<file path="config.mk">
export PLATFORM = ihp-sg13g2
export DESIGN_NAME = keypad_scanner_flat
export DESIGN_NICKNAME = d
export VERILOG_FILES = /design/src/rtl/keypad_if.sv /design/src/rtl/keypad_scanner.sv /design/src/flat_wrapper.sv
export SDC_FILE = /design/constraint.sdc
export NUM_CORES = 1
export LEC_CHECK = 0
export ABC_AREA = 1
export BUFFER_PORTS_ARGS = -buffer_cell sg13g2_buf_2
export CORE_ASPECT_RATIO = 0.6
export CORE_UTILIZATION = 27
export CTS_CLUSTER_SIZE = 7
export DETAILED_ROUTE_END_ITERATION = 10
export SYNTH_ARGS = -nofsm -noshare
export SYNTH_HDL_FRONTEND = slang
export SYNTH_SLANG_ARGS = --single-unit
</file>
<file path="constraint.sdc">
create_clock -name clk -period 4.8 [get_ports clk]
set_input_delay 0.24 -clock clk [delete_from_list [all_inputs] [get_ports clk]]
set_output_delay 0.24 -clock clk [all_outputs]
set_load 0.02 [all_outputs]
</file>
<file path="src/rtl/keypad_if.sv">
// keypad_if: keypad column drive / row sense pins plus the key event outputs.
// master = scanner side, slave = keypad model / key consumer side.
interface keypad_if;
  logic [3:0] row;
  logic [3:0] col;
  logic [3:0] key_code;
  logic       key_valid;
  logic       key_held;

  modport master (
    input  row,
    output col,
    output key_code,
    output key_valid,
    output key_held
  );

  modport slave (
    output row,
    input  col,
    input  key_code,
    input  key_valid,
    input  key_held
  );
endinterface

</file>
<file path="src/rtl/keypad_scanner.sv">
// keypad_scanner: 4x4 matrix scan with per-frame debounce and one code per press.
// Define KEYPAD_REPEAT_EN to enable auto-repeat of key_valid while a key is held.
module keypad_scanner #(
  parameter int SCAN_DIV      = 50000,
  parameter int DEBOUNCE_FRMS = 4,
  parameter int REPEAT_DLY    = 100,
  parameter int REPEAT_PER    = 20
) (
  input  logic     clk,
  input  logic     rst_n,
  keypad_if.master kp
);

  localparam int            DW       = $clog2(SCAN_DIV);
  localparam logic [DW-1:0] DIV_LAST = DW'(SCAN_DIV - 1);
  localparam logic [3:0]    DB_N     = 4'(DEBOUNCE_FRMS);

  typedef enum logic [1:0] {
    IDLE,
    PRESS_DB,
    HELD,
    REL_DB
  } state_e;

  state_e        st_q, st_d;
  logic [3:0]    row_s1_q, row_s2_q;
  logic [DW-1:0] div_q, div_d;
  logic [1:0]    col_idx_q, col_idx_d;
  logic [1:0]    hits_q, hits_d;
  logic [3:0]    fkey_q, fkey_d;
  logic [3:0]    cnt_q, cnt_d;
  logic [3:0]    cand_q, cand_d;
  logic [3:0]    code_q, code_d;
  logic          valid_q, valid_d;
  logic          held_q, held_d;

  logic          sample;
  logic          frame_end;
  logic [3:0]    lows;
  logic [2:0]    pop;
  logic [2:0]    sum;
  logic [1:0]    ridx;
  logic [1:0]    hits_new;
  logic [3:0]    fkey_new;
  logic          res_key;
  logic          same;
  logic [3:0]    cnt_inc;

`ifdef KEYPAD_REPEAT_EN
  localparam int            RW    = $clog2(REPEAT_DLY + REPEAT_PER + 1);
  localparam logic [RW-1:0] R_DLY = RW'(REPEAT_DLY);
  localparam logic [RW-1:0] R_TOP = RW'(REPEAT_DLY + REPEAT_PER);

  logic [RW-1:0] rep_q, rep_d, rep_inc;
`endif

  // Scan timing and per-frame hit accumulation
  always_comb begin
    sample    = div_q == DIV_LAST;
    frame_end = sample && (col_idx_q == 2'd3);
    div_d     = sample ? '0 : div_q + DW'(1);
    col_idx_d = sample ? col_idx_q + 2'd1 : col_idx_q;

    lows = ~row_s2_q;
    pop  = 3'(lows[0]) + 3'(lows[1])
         + 3'(lows[2]) + 3'(lows[3]);
    sum  = {1'b0, hits_q} + pop;

    ridx = 2'd0;
    if (pop == 3'd1) begin
      unique case (1'b1)
        lows[0]: ridx = 2'd0;
        lows[1]: ridx = 2'd1;
        lows[2]: ridx = 2'd2;
        lows[3]: ridx = 2'd3;
      endcase
    end

    hits_new = (sum >= 3'd2) ? 2'd2 : sum[1:0];
    fkey_new = fkey_q;
    if (hits_q == 2'd0 && pop == 3'd1)
      fkey_new = {col_idx_q, ridx};

    hits_d = hits_q;
    fkey_d = fkey_q;
    if (sample) begin
      hits_d = frame_end ? 2'd0 : hits_new;
      fkey_d = fkey_new;
    end

    // Multiple hits count as no key
    res_key = hits_new == 2'd1;
  end

  always_comb begin
    st_d    = st_q;
    cnt_d   = cnt_q;
    cand_d  = cand_q;
    code_d  = code_q;
    held_d  = held_q;
    valid_d = 1'b0;
    same    = res_key && (fkey_new == cand_q);
    cnt_inc = (cnt_q == 4'hf) ? cnt_q : cnt_q + 4'd1;
`ifdef KEYPAD_REPEAT_EN
    rep_d   = rep_q;
    rep_inc = rep_q + RW'(1);
`endif

    if (frame_end) begin
      unique case (st_q)
        IDLE: begin
          if (res_key) begin
            cand_d = fkey_new;
            cnt_d  = 4'd1;
            st_d   = PRESS_DB;
            if (DB_N <= 4'd1) begin
              code_d  = fkey_new;
              valid_d = 1'b1;
              held_d  = 1'b1;
              cnt_d   = 4'd0;
              st_d    = HELD;
            end
          end
        end
        PRESS_DB: begin
          if (same) begin
            cnt_d = cnt_inc;
            if (cnt_inc >= DB_N) begin
              code_d  = cand_q;
              valid_d = 1'b1;
              held_d  = 1'b1;
              cnt_d   = 4'd0;
              st_d    = HELD;
            end
          end else begin
            cnt_d = 4'd0;
            st_d  = IDLE;
          end
        end
        HELD: begin
          if (!same) begin
            cnt_d = 4'd1;
            st_d  = REL_DB;
            if (DB_N <= 4'd1) begin
              cnt_d  = 4'd0;
              held_d = 1'b0;
              st_d   = IDLE;
            end
          end else begin
`ifdef KEYPAD_REPEAT_EN
            rep_d = rep_inc;
            if (rep_inc == R_DLY) begin
              valid_d = 1'b1;
            end else if (rep_inc == R_TOP) begin
              valid_d = 1'b1;
              rep_d   = R_DLY;
            end
`endif
          end
        end
        REL_DB: begin
          if (!same) begin
            cnt_d = cnt_inc;
            if (cnt_inc >= DB_N) begin
              cnt_d  = 4'd0;
              held_d = 1'b0;
              st_d   = IDLE;
            end
          end else begin
            cnt_d = 4'd0;
            st_d  = HELD;
          end
        end
        default: st_d = IDLE;
      endcase
    end

`ifdef KEYPAD_REPEAT_EN
    if (st_d != HELD)
      rep_d = '0;
`endif
  end

  always_ff @(posedge clk or negedge rst_n) begin
    if (!rst_n) begin
      row_s1_q  <= 4'hf;
      row_s2_q  <= 4'hf;
      div_q     <= '0;
      col_idx_q <= 2'd0;
      hits_q    <= 2'd0;
      fkey_q    <= 4'd0;
      st_q      <= IDLE;
      cnt_q     <= 4'd0;
      cand_q    <= 4'd0;
      code_q    <= 4'd0;
      valid_q   <= 1'b0;
      held_q    <= 1'b0;
`ifdef KEYPAD_REPEAT_EN
      rep_q     <= '0;
`endif
    end else begin
      row_s1_q  <= kp.row;
      row_s2_q  <= row_s1_q;
      div_q     <= div_d;
      col_idx_q <= col_idx_d;
      hits_q    <= hits_d;
      fkey_q    <= fkey_d;
      st_q      <= st_d;
      cnt_q     <= cnt_d;
      cand_q    <= cand_d;
      code_q    <= code_d;
      valid_q   <= valid_d;
      held_q    <= held_d;
`ifdef KEYPAD_REPEAT_EN
      rep_q     <= rep_d;
`endif
    end
  end

  // Columns float high (all inactive) while reset is held
  assign kp.col       = rst_n ? ~(4'b0001 << col_idx_q) : 4'b1111;
  assign kp.key_code  = code_q;
  assign kp.key_valid = valid_q;
  assign kp.key_held  = held_q;

endmodule

</file>
<file path="src/flat_wrapper.sv">
// flat-port wrapper written by rule: the top's interface ports become plain ports
module keypad_scanner_flat 
#(
  parameter int SCAN_DIV      = 50000,
  parameter int DEBOUNCE_FRMS = 4,
  parameter int REPEAT_DLY    = 100,
  parameter int REPEAT_PER    = 20
)
  (clk, rst_n, kp_row, kp_col, kp_key_code, kp_key_valid, kp_key_held);
  keypad_if kp_i ();
  input  logic clk;
  input  logic rst_n;
  input wire logic [$bits(kp_i.row)-1:0] kp_row;
  output wire logic [$bits(kp_i.col)-1:0] kp_col;
  output wire logic [$bits(kp_i.key_code)-1:0] kp_key_code;
  output wire logic [$bits(kp_i.key_valid)-1:0] kp_key_valid;
  output wire logic [$bits(kp_i.key_held)-1:0] kp_key_held;
  assign kp_i.row = kp_row;
  assign kp_col = kp_i.col;
  assign kp_key_code = kp_i.key_code;
  assign kp_key_valid = kp_i.key_valid;
  assign kp_key_held = kp_i.key_held;
  keypad_scanner #(.SCAN_DIV(SCAN_DIV), .DEBOUNCE_FRMS(DEBOUNCE_FRMS), .REPEAT_DLY(REPEAT_DLY), .REPEAT_PER(REPEAT_PER)) u_core (.clk(clk), .rst_n(rst_n), .kp(kp_i));
endmodule
</file>
# After elaboration in Yosys (flattened, before gate mapping)
# Cells that the tools add are included.
# totals
ff_bits	48
n_memories	0
mem_bits_rw	0
mem_bits_ro	0
word_cells	82
latchBits	0
input_bits	6
out_inout_bits	10
# op_classes
n_shift	1
n_reduce_logical	11
div_mod_pow	0
eq_ne	17
order_cmp	2
n_mul	0
bitwise_logic	2
mux	30
addsub	7
# op_table
op	count
$mux W4	8
$mux W2	9
$add A16 B1 Y16 const B	1
$eq A16 B16 Y1 const B	1
$mux W16	1
$pmux W2 S4	2
$pmux W4 S4	1
$mux W1	8
$ne A2 B1 Y1 const B	4
$not A4 Y4	2
$add A3 B1 Y3	2
$eq A2 B2 Y1 const B	3
$reduce_and A3 Y1	2
$reduce_and A6 Y1	1
$reduce_and A5 Y1	1
$add A4 B1 Y4 const B	1
$eq A2 B1 Y1 const B	2
$eq A4 B4 Y1	1
$eq A4 B4 Y1 const B	1
$ge A4 B3 Y1 const B	1
$logic_not A2 Y1	2
$ne A2 B2 Y1 const B	2
$reduce_and A4 Y1	1
$shl A1 B2 Y4 const A	1
other kinds (10)	12

# Logic depth before layout (Yosys ltp)
# Gate-level depths: netlist of the first run.
# depth
word_depth	12
ltp_mapped	19
depth_no_buf	19

# Least setup slack after synthesis of the first run
# OpenSTA, ideal clock, no wires.
# synth_path
path_type	register to register
startpoint	reg u_core.row_s2_q[1]
endpoint	reg u_core.code_q[0] (netlist: u_core.kp.key_code[0])
path_stages_with_launch	16
period_less_slack_ns	1.538
path_buffers	0
arrival_time_ns	1.419
setup_ns	0.119
path_slack_ns	3.262
required_time_ns	4.681
path_cell_list	dfrbpq_1 nand2_2 nand3_1 nand3_1 nand2_1 nand2_2 nand2_2 nand2_2 nand2_1 nand2_2 nand2_2 nor2b_2 nand2_2 inv_2 nand3_1 mux2_1
# synth_between
elab_chain_len	10
elab_cells_between_ends	16
classes_between	add/sub: 4; order compare: 1; eq/ne: 3; mux: 4; bitwise: 1; reduce/logical: 3
# synth_rtl
item	line	text
start, declared	keypad_scanner.sv:26	logic [3:0] row_s1_q, row_s2_q;
start signal, assigned	keypad_scanner.sv:203	row_s2_q <= row_s1_q;
$not A4 Y4 (*)	keypad_scanner.sv:64	lows = ~row_s2_q;
$add A1 B1 Y2	keypad_scanner.sv:65	pop = 3'(lows[0]) + 3'(lows[1])
$add A3 B1 Y3 (2 in a row)	keypad_scanner.sv:66	+ 3'(lows[2]) + 3'(lows[3]);
$add A2 B3 Y3 or $eq A3 B1 Y1 (tied branches)	keypad_scanner.sv:67, keypad_scanner.sv:70, keypad_scanner.sv:81	
$ge A3 B2 Y1, or another cell as far along	keypad_scanner.sv:79	hits_new = (sum >= 3'd2) ? 2'd2 : sum[1:0];
$mux W2 or $mux W4 (tied branches)	keypad_scanner.sv:79, keypad_scanner.sv:81	
$eq A2 B1 Y1 or $eq A4 B4 Y1 (tied branches)	keypad_scanner.sv:92, keypad_scanner.sv:102	
$logic_and A1 B1 Y1 (*)	keypad_scanner.sv:102	same = res_key && (fkey_new == cand_q);
$reduce_and A4 Y1 (no line) (*)	-	
end signal, assigned	keypad_scanner.sv:211	code_q <= code_d;
end, declared	keypad_scanner.sv:33	logic [3:0] code_q, code_d;
# Mark *: on every way between the ends. The rest lies on a longest branch, timed or not.
# A chain may end at the register's enable or synchronous reset.

# Worst setup path in the final report of the first run
# layout_path
startpoint	reg u_core.row_s2_q[1]
endpoint	reg u_core.code_q[1] (netlist: u_core.kp.key_code[1])
# The elaborated chain is that of the path after synthesis.

==> results of run 1 <==
==> cell usage in the layout, fill, tap and decap left out, drive strengths merged, types with 8 or more instances in the layout <==
master  netlist  final
nand2        51     51
inv          45     47
dfrbpq       46     46
nand3        31     31
buf           2     31
nor2         22     22
a21oi        12     12
nor3         12     12
nor2b        10     10
nand4         9      9
o21ai         9      9
xnor2         8      8
==> sequential cells by signal, summed over array words and instances (netlist names) <==
register	flops
u_core.st_q	2
u_core.row_s1_q	4
u_core.row_s2_q	4
u_core.div_q	16
u_core.kp.key_held	1
u_core.cnt_q	2
u_core.col_idx_q	2
u_core.kp.key_code	4
u_core.cand_q	4
u_core.hits_q	2
u_core.fkey_q	4
u_core.kp.key_valid	1
==> power groups by stage <==
stage	Sequential [W]	Clock (W)	Combinational, W
5_1_grt	0.000517	0.000250	0.0000354
3_5_place_dp	0.000522	0	0.0000317
2_1_floorplan	0.000522	0	0.0000189
4_1_cts	0.000518	0.000238	0.0000318
6_report	0.000518	0.000233	0.0000317
3_3_place_gp	0.000522	0	0.0000306
==> cells by family after synthesis <==
group | after synthesis
buffers and inverters | 47
AND/OR/NAND/NOR | 143
AO/OA/AOI/OAI | 21
multiplexers | 4
flip-flops | 46
XOR/XNOR | 10
==> layout make-up <==
cell class	instances	area share, %
clock buffer	9	4.60
clock inverter	2	0.236
inverter	45	5.42
multi-input combinational	178	36.9
sequential	46	48.8
timing repair buffer	22	4.05
==> routing by layer <==
metal | vias up | routed length (µm)
Metal2 | 796 | 3080
Metal3 | 6 | 3480
Metal5 | - | 0
Metal1 | 978 | -
Metal4 | 0 | 49
==> worst reg2reg max path: cells and delay by family, from the launching register on <==
family / cells / stage delay, ps
DFF: 1 / 220
muxes: 1 / 190
and+or+nand+nor: 11 / 1250
buffers and inverters: 2 / 80
==> worst min path at each step <==
stage                        from  slack (ps)                 end
4_1_cts                 kp_row[0]         160  u_core.row_s1_q[0]
6_report                kp_row[0]         170  u_core.row_s1_q[0]
3_3_place_gp   u_core.row_s1_q[0]         180  u_core.row_s2_q[0]
3_5_place_dp   u_core.row_s1_q[0]         190  u_core.row_s2_q[0]
5_1_grt                 kp_row[0]         160  u_core.row_s1_q[0]
2_1_floorplan  u_core.row_s1_q[0]         180  u_core.row_s2_q[0]
==> stage by stage <==
step	area, µm²	instances	hold slack (ps)	total power [W]	utilization, %
after detailed placement	4390	291	185	0.000554	28.9
after floorplan	4220	271	184	0.000541	-
after global placement	4390	291	185	0.000553	28.9
final	4620	302	172	0.000783	30.4
after CTS	4620	302	160	0.000787	30.4
after global routing	4620	302	157	0.000803	30.4
==> results.md, run 1 <==
* Number of synthesized register bits at 46
* Multi-input logic area at ~0.0017 mm²
* Flop pwr share at roughly 66%
* GRT Residual Overflow at 0
* Pwr Density at ~170 mW/mm²
* Power share of the combinational group at ~4%
* Die H at 132 µm
* Lkg Pwr at ~680 nW
* Max Cap Viol at 0
* Area share of the largest cell type after synthesis at a little over half
* Clock power frac at between 20% and 30%
* Primary FF master, synth: dfrbpq_1
* Post-layout minimum cycle time at roughly 1900 ps
* CTS H-tree lvls at 3
* Final period utilization at 38.6%
* Drt total wl at about 6600 µm
* # port buffers at 15
* CP arrival at 1910 ps
* Post-CTS resize count at 0
* Final setup fails at 0
* P&R area growth vs syn at 9.37%
* Simple-Gate Fraction of Synth Area at between 30% and 40%
* Slowest library cell on the worst path: nand3_1
* Max Slew Vio Count at 0
* Largest family of logic cells by synthesized area: simple AND/OR/NAND/NOR gates
* Max clock buf depth at 2
* Instance count on the critical path at 14
* Max frequency at 539 MHz
* Vias in the first global route at 1849
* Initial antenna violation count at 0
* Psw at about 0.00012 W
* Worst-path fanout max at 6
* Fill cells at 1025
* Initial DRC Count at between 50 and 60
* Outcome: finished, final reports clean
* XOR/XNOR Fraction of Synth Area at roughly 3.4%
* Die ar. at roughly 0.026 mm²
* Element type at the critical path end: register
* Final ANT Viol Nets at 0
* Clock Latency Late Sink at 170 ps
* Final Hold Fails at 0
* Switching part of the total power at approximately 15%
* Rows at 25
* Pre-CTS setup slack at about 3000 ps
* Global-route wire length before repair at ~11000 µm
* Number of remaining DRC errors at 0
* Setup_tns at 0 ps
* Cell count after synthesis at approximately 270
* Internal power at between 0.0006 and 0.0007 W
* Sequential standard cell area at 0.00225 mm²
* WL/cell at roughly 22 µm
* Most common cell in the netlist: dfrbpq_1
* Well Taps at 0
* CP endpoint: u_core.kp.key_code[1]
* Average size of a mapped cell at 15.6 µm²
* Ys Warns at 1
* Worst Reg-to-Reg Cells at 14
* Hold Path Class: input pin to register
* Iteration count of the initial detailed-routing pass at 4
* Global Route Metal3 Usage at roughly 7.2%
* Final Skew at about 2.5 ps
* Main area contributors after synthesis: dfrbpq_1 (53%), nand3_1 (6.7%), nand2_1 (5.8%), inv_1 (5.4%), nand2_2 (4.4%)
* Seq/Total Area, Yosys at approximately 53%
* GP Congestion at roughly 0.46
* DP HPWL at about 5200 µm
* Multiplexer area fraction after synthesis at about 1.7%
* Critical Path Start: u_core.row_s2_q[1]
* Reg clk slew, reported paths at 30 ps
* Setup ws final at 2950 ps
* Startpoint types: register
* CTS tree: built
* Hold path cells at 2
* I/O pin total at 16
* Cell chain of the critical path: inv_2 -> nand2_2 -> nand3_1 -> nand3_1 -> nand2_2 -> nor2_2 -> nand3_1 -> nand3_1 -> nand2_2 -> nor2_2 -> nand2_2 -> inv_2 -> nand3_1 -> mux2_1
* Post-synth top area cell: dfrbpq_1
* Critical path's largest stage delay at approximately 240 ps
* Pins over their fanout limit at 0
* Via count at roughly 1800
* Kind of critical path: register to register
* Least-Margin Pin Slew at 417 ps
* Clk sink count at between 40 and 50
* Compound-Gate Fraction of Synth Area at under 10%
* FF-to-FF End: u_core.kp.key_code[1]
* Ant diodes at 0
* R2r startpoint: u_core.row_s2_q[1]
* Root buffer cell: buf_8
* Critical path's top delay family: simple AND/OR/NAND/NOR gates
* Critical Path Most Common Cell: nand3_1
* Layout net count at approximately 310
* Layout cell share with drive strength beyond 1 at 17.9%
* Top cells by count, synth: dfrbpq_1 (46), inv_1 (42), nand2_1 (34)
* DR vias/cell at 5.89
* Synthesized area at about 0.0042 mm²
* Setup bufs post-CTS at 0
* Post-synth cell types at 22
* Max VDD drop at between 0.003 and 0.004 V
* Initial core utilization at between 20% and 30%
* Largest net degree at the start of global routing at 9
* Total CTS buffers at 9
* Die width at a little under 200 µm
* Worst EP required at around 4900 ps
* Core area at around 0.015 mm²
* RSZ-0062 raised after global routing: no
* Overall routing resource usage at 3.64%
* Register-to-Register Setup Slack at roughly 2900 ps
* WP buf/inv at 2
* Syn_nets at ~280
* GR Layer Usage Metal2 at about 7.2%
* Routing usage on Metal4 at less than 1%
* GRT busiest layer: Metal3
* Cts hold-fix bufs at 0
* Slew HR at approximately 83%
Power figures use the tool's default switching activity.
==> run 2, diff against run 1 <==
==> constraint.sdc (replaced) <==
create_clock -name clk -period 1.73 [get_ports clk]
set_input_delay 0.0865 -clock clk [delete_from_list [all_inputs] [get_ports clk]]
set_output_delay 0.0865 -clock clk [all_outputs]
set_load 0.02 [all_outputs]
==> run 2 against run 1 <==
Clock skew is 0.64 ps higher. Cell count rose by 7.0%. Maximum frequency up 8.0%. Largest cell class unchanged. Largest power group unchanged.
==> results.md, run 2 (synthesis results as in run 1) <==
* Outcome: finished, final reports clean
* Initial DRC Count at just under 90
* CTS tree: built
* DP Area at 0.00446 mm²
* Layout Utilization at between 30% and 40%
* Sequential standard cell area at approximately 0.0023 mm²
* Max Slew Vio Count at 0
* Commonest non-fill, non-tap cell in the layout: inv_1
* I/O pin total at 16
* Hold Path Origin: kp_row[3]
* Final Skew at 3.11 ps
* Worst EP required at ~1800 ps
* Psw at between 0.0003 and 0.0004 W
* Worst-path fanout max at 6
* Root buffer cell: buf_8
* RSZ-0062 raised after global routing: yes
* CTS H-tree lvls at 3
* Largest reg by FF count: u_core.div_q
* Vias in the first global route at approximately 2000
* Internal power at around 0.0019 W
* Critical path's largest stage delay at approximately 200 ps
* Die H at between 100 and 150 µm
* Final period utilization at ~100%
* Final Hold Fails at 0
* Most frequent cells in the layout: inv_1 (43), dfrbpq_1 (42), nand3_1 (31), nand2_1 (31), buf_1 (27)
* Layout net count at 329
* Initial core utilization at between 20% and 30%
* P&R area growth vs syn at 13.8%
* Well Taps at 0
* # port buffers at 15
* Element type at the critical path end: register
* Core area at around 0.015 mm²
* DR vias/cell at roughly 6
* Least-Margin Pin Slew at about 280 ps
* DP HPWL at ~5000 µm
* WL/cell at ~21 µm
* Ant diodes at 0
* R2r startpoint: u_core.row_s2_q[1]
* Post-layout minimum cycle time at around 1700 ps
* Hold path cells at 2
* Kind of critical path: register to register
* Cell chain of the critical path: inv_2 -> nand2_2 -> nand3_1 -> nand3_1 -> nand2_2 -> nor2_2 -> nand2_2 -> nand2_2 -> nand3_1 -> nand2_2 -> nor2b_2 -> nand2_2 -> nand2_2 -> nand3_1 -> nand2_1 -> xnor2_1
* Rows at 25
* Clk sink count at 46
* Global-route wire length before repair at ~11000 µm
* GP Congestion at around 0.46
* Final Total Pwr at 0.00218 W
* Drt total wl at roughly 6700 µm
* Slowest library cell on the worst path: dfrbpq_2
* Slew HR at around nine tenths
* Multi-input logic area at between 0.0015 and 0.002 mm²
* Final setup fails at 0
* Clock Latency Late Sink at about 170 ps
* Flop pwr share at between 60% and 70%
* Cts hold-fix bufs at 0
* Setup_tns at 0 ps
* Via count at 1927
* CP arrival at 1760 ps
* Max clock buf depth at 2
* Max frequency at a little under 600 MHz
* Pwr Density at roughly 450 mW/mm²
* Overall routing resource usage at under 10%
* Hold Path Class: input pin to register
* Reg clk slew, reported paths at about 30 ps
* Largest register FFs at 16
* Die ar. at roughly 0.026 mm²
* Max Cap Viol at 0
* Iteration count of the initial detailed-routing pass at 4
* Setup ws final at 13.2 ps
* Die width at ~200 µm
* Register-to-Register Setup Slack at 10 ps
* Clock power frac at 29.8%
* Initial antenna violation count at 0
* Max VDD drop at approximately 0.0042 V
* Pins over their fanout limit at 0
* Power share of the combinational group at between 4 and 5%
* Worst Hold Endpoint: u_core.row_s1_q[3]
* FF-to-FF End: u_core.st_q[0]
* Final ANT Viol Nets at 0
* Number of remaining DRC errors at 0
* Fill cells at 1001
* Pre-CTS setup slack at roughly 11 ps
* Switching part of the total power at around 15%
* Layout cell share with drive strength beyond 1 at between 20% and 30%
* Critical Path Most Common Cell: nand2_2
* Startpoint types: register
* Total CTS buffers at 9
* GRT Residual Overflow at 0
* Worst Reg-to-Reg Cells at 16
* Largest net degree at the start of global routing at 9
* Lkg Pwr at 670 nW
* Post-route cell area at between 0.004 and 0.005 mm²
run 2: cell types whose count changed in the layout (fill, tap and decap cells not counted), moves of 3 or more:
cell	before	now
dfrbpq_2	0	4
nand2_2	17	20
dfrbpq_1	46	42
buf_1	7	27
nand2_1	34	31
run 2: how the worst max path moves through the flow:
stage,slack (ps),endpoint,depth (start not counted),from
after detailed placement,10,u_core.st_q[0],16,u_core.row_s2_q[1]
after CTS,0.6,u_core.st_q[0],17,u_core.row_s2_q[0]
final,10,u_core.st_q[0],16,u_core.row_s2_q[1]
after floorplan,190,u_core.kp.key_code[0],15,u_core.row_s2_q[1]
after global placement,50,u_core.st_q[0],16,u_core.row_s2_q[1]
after global routing,-150,u_core.st_q[0],16,u_core.row_s2_q[1]
run 2: critical path: cells and delay by family (launching register included):
family | cells | cell delay [ps]
flip-flops | 1 | 200
buffers and inverters | 1 | 30
AND/OR/NAND/NOR | 14 | 1260
XOR/XNOR | 1 | 90
run 2: repair_timing:
action	4_1_cts	5_1_grt
pin swaps	3	15
hold endpoints to repair	0	0
setup buffers	1	11
setup endpoints to repair	1	12
resized for setup	1	10
cloned	0	0
run 2: layout make-up:
class,count,share of cell area [%]
sequential,46,47.1
multi-input combinational,178,35.9
clock inverter,2,0.227
inverter,45,5.25
clock buffer,9,4.42
timing repair buffer,43,7.10
run 2: power by group through the flow:
stage	Combinational [W]	Sequential (W)	Clock, W
4_1_cts	0.0000876	0.00144	0.000665
5_1_grt	0.000102	0.00144	0.000707
2_1_floorplan	0.0000524	0.00145	0
3_5_place_dp	0.0000860	0.00145	0
6_report	0.0000922	0.00144	0.000651
3_3_place_gp	0.0000839	0.00145	0
run 2: routing by layer:
| metal | global-route usage [%] | wire length [µm] |
|---|---|---|
| Metal5 | 0 | 0 |
| Metal4 | 0 | 95 |
| Metal3 | 6.99 | 3520 |
| Metal2 | 7.44 | 3030 |
run 2: stage by stage:
stage                     cells  hold slack (ps)
after floorplan             271              137
after global placement      300              184
after detailed placement    300              184
after CTS                   312             8.56
after global routing        323             3.38
final                       323             20.5
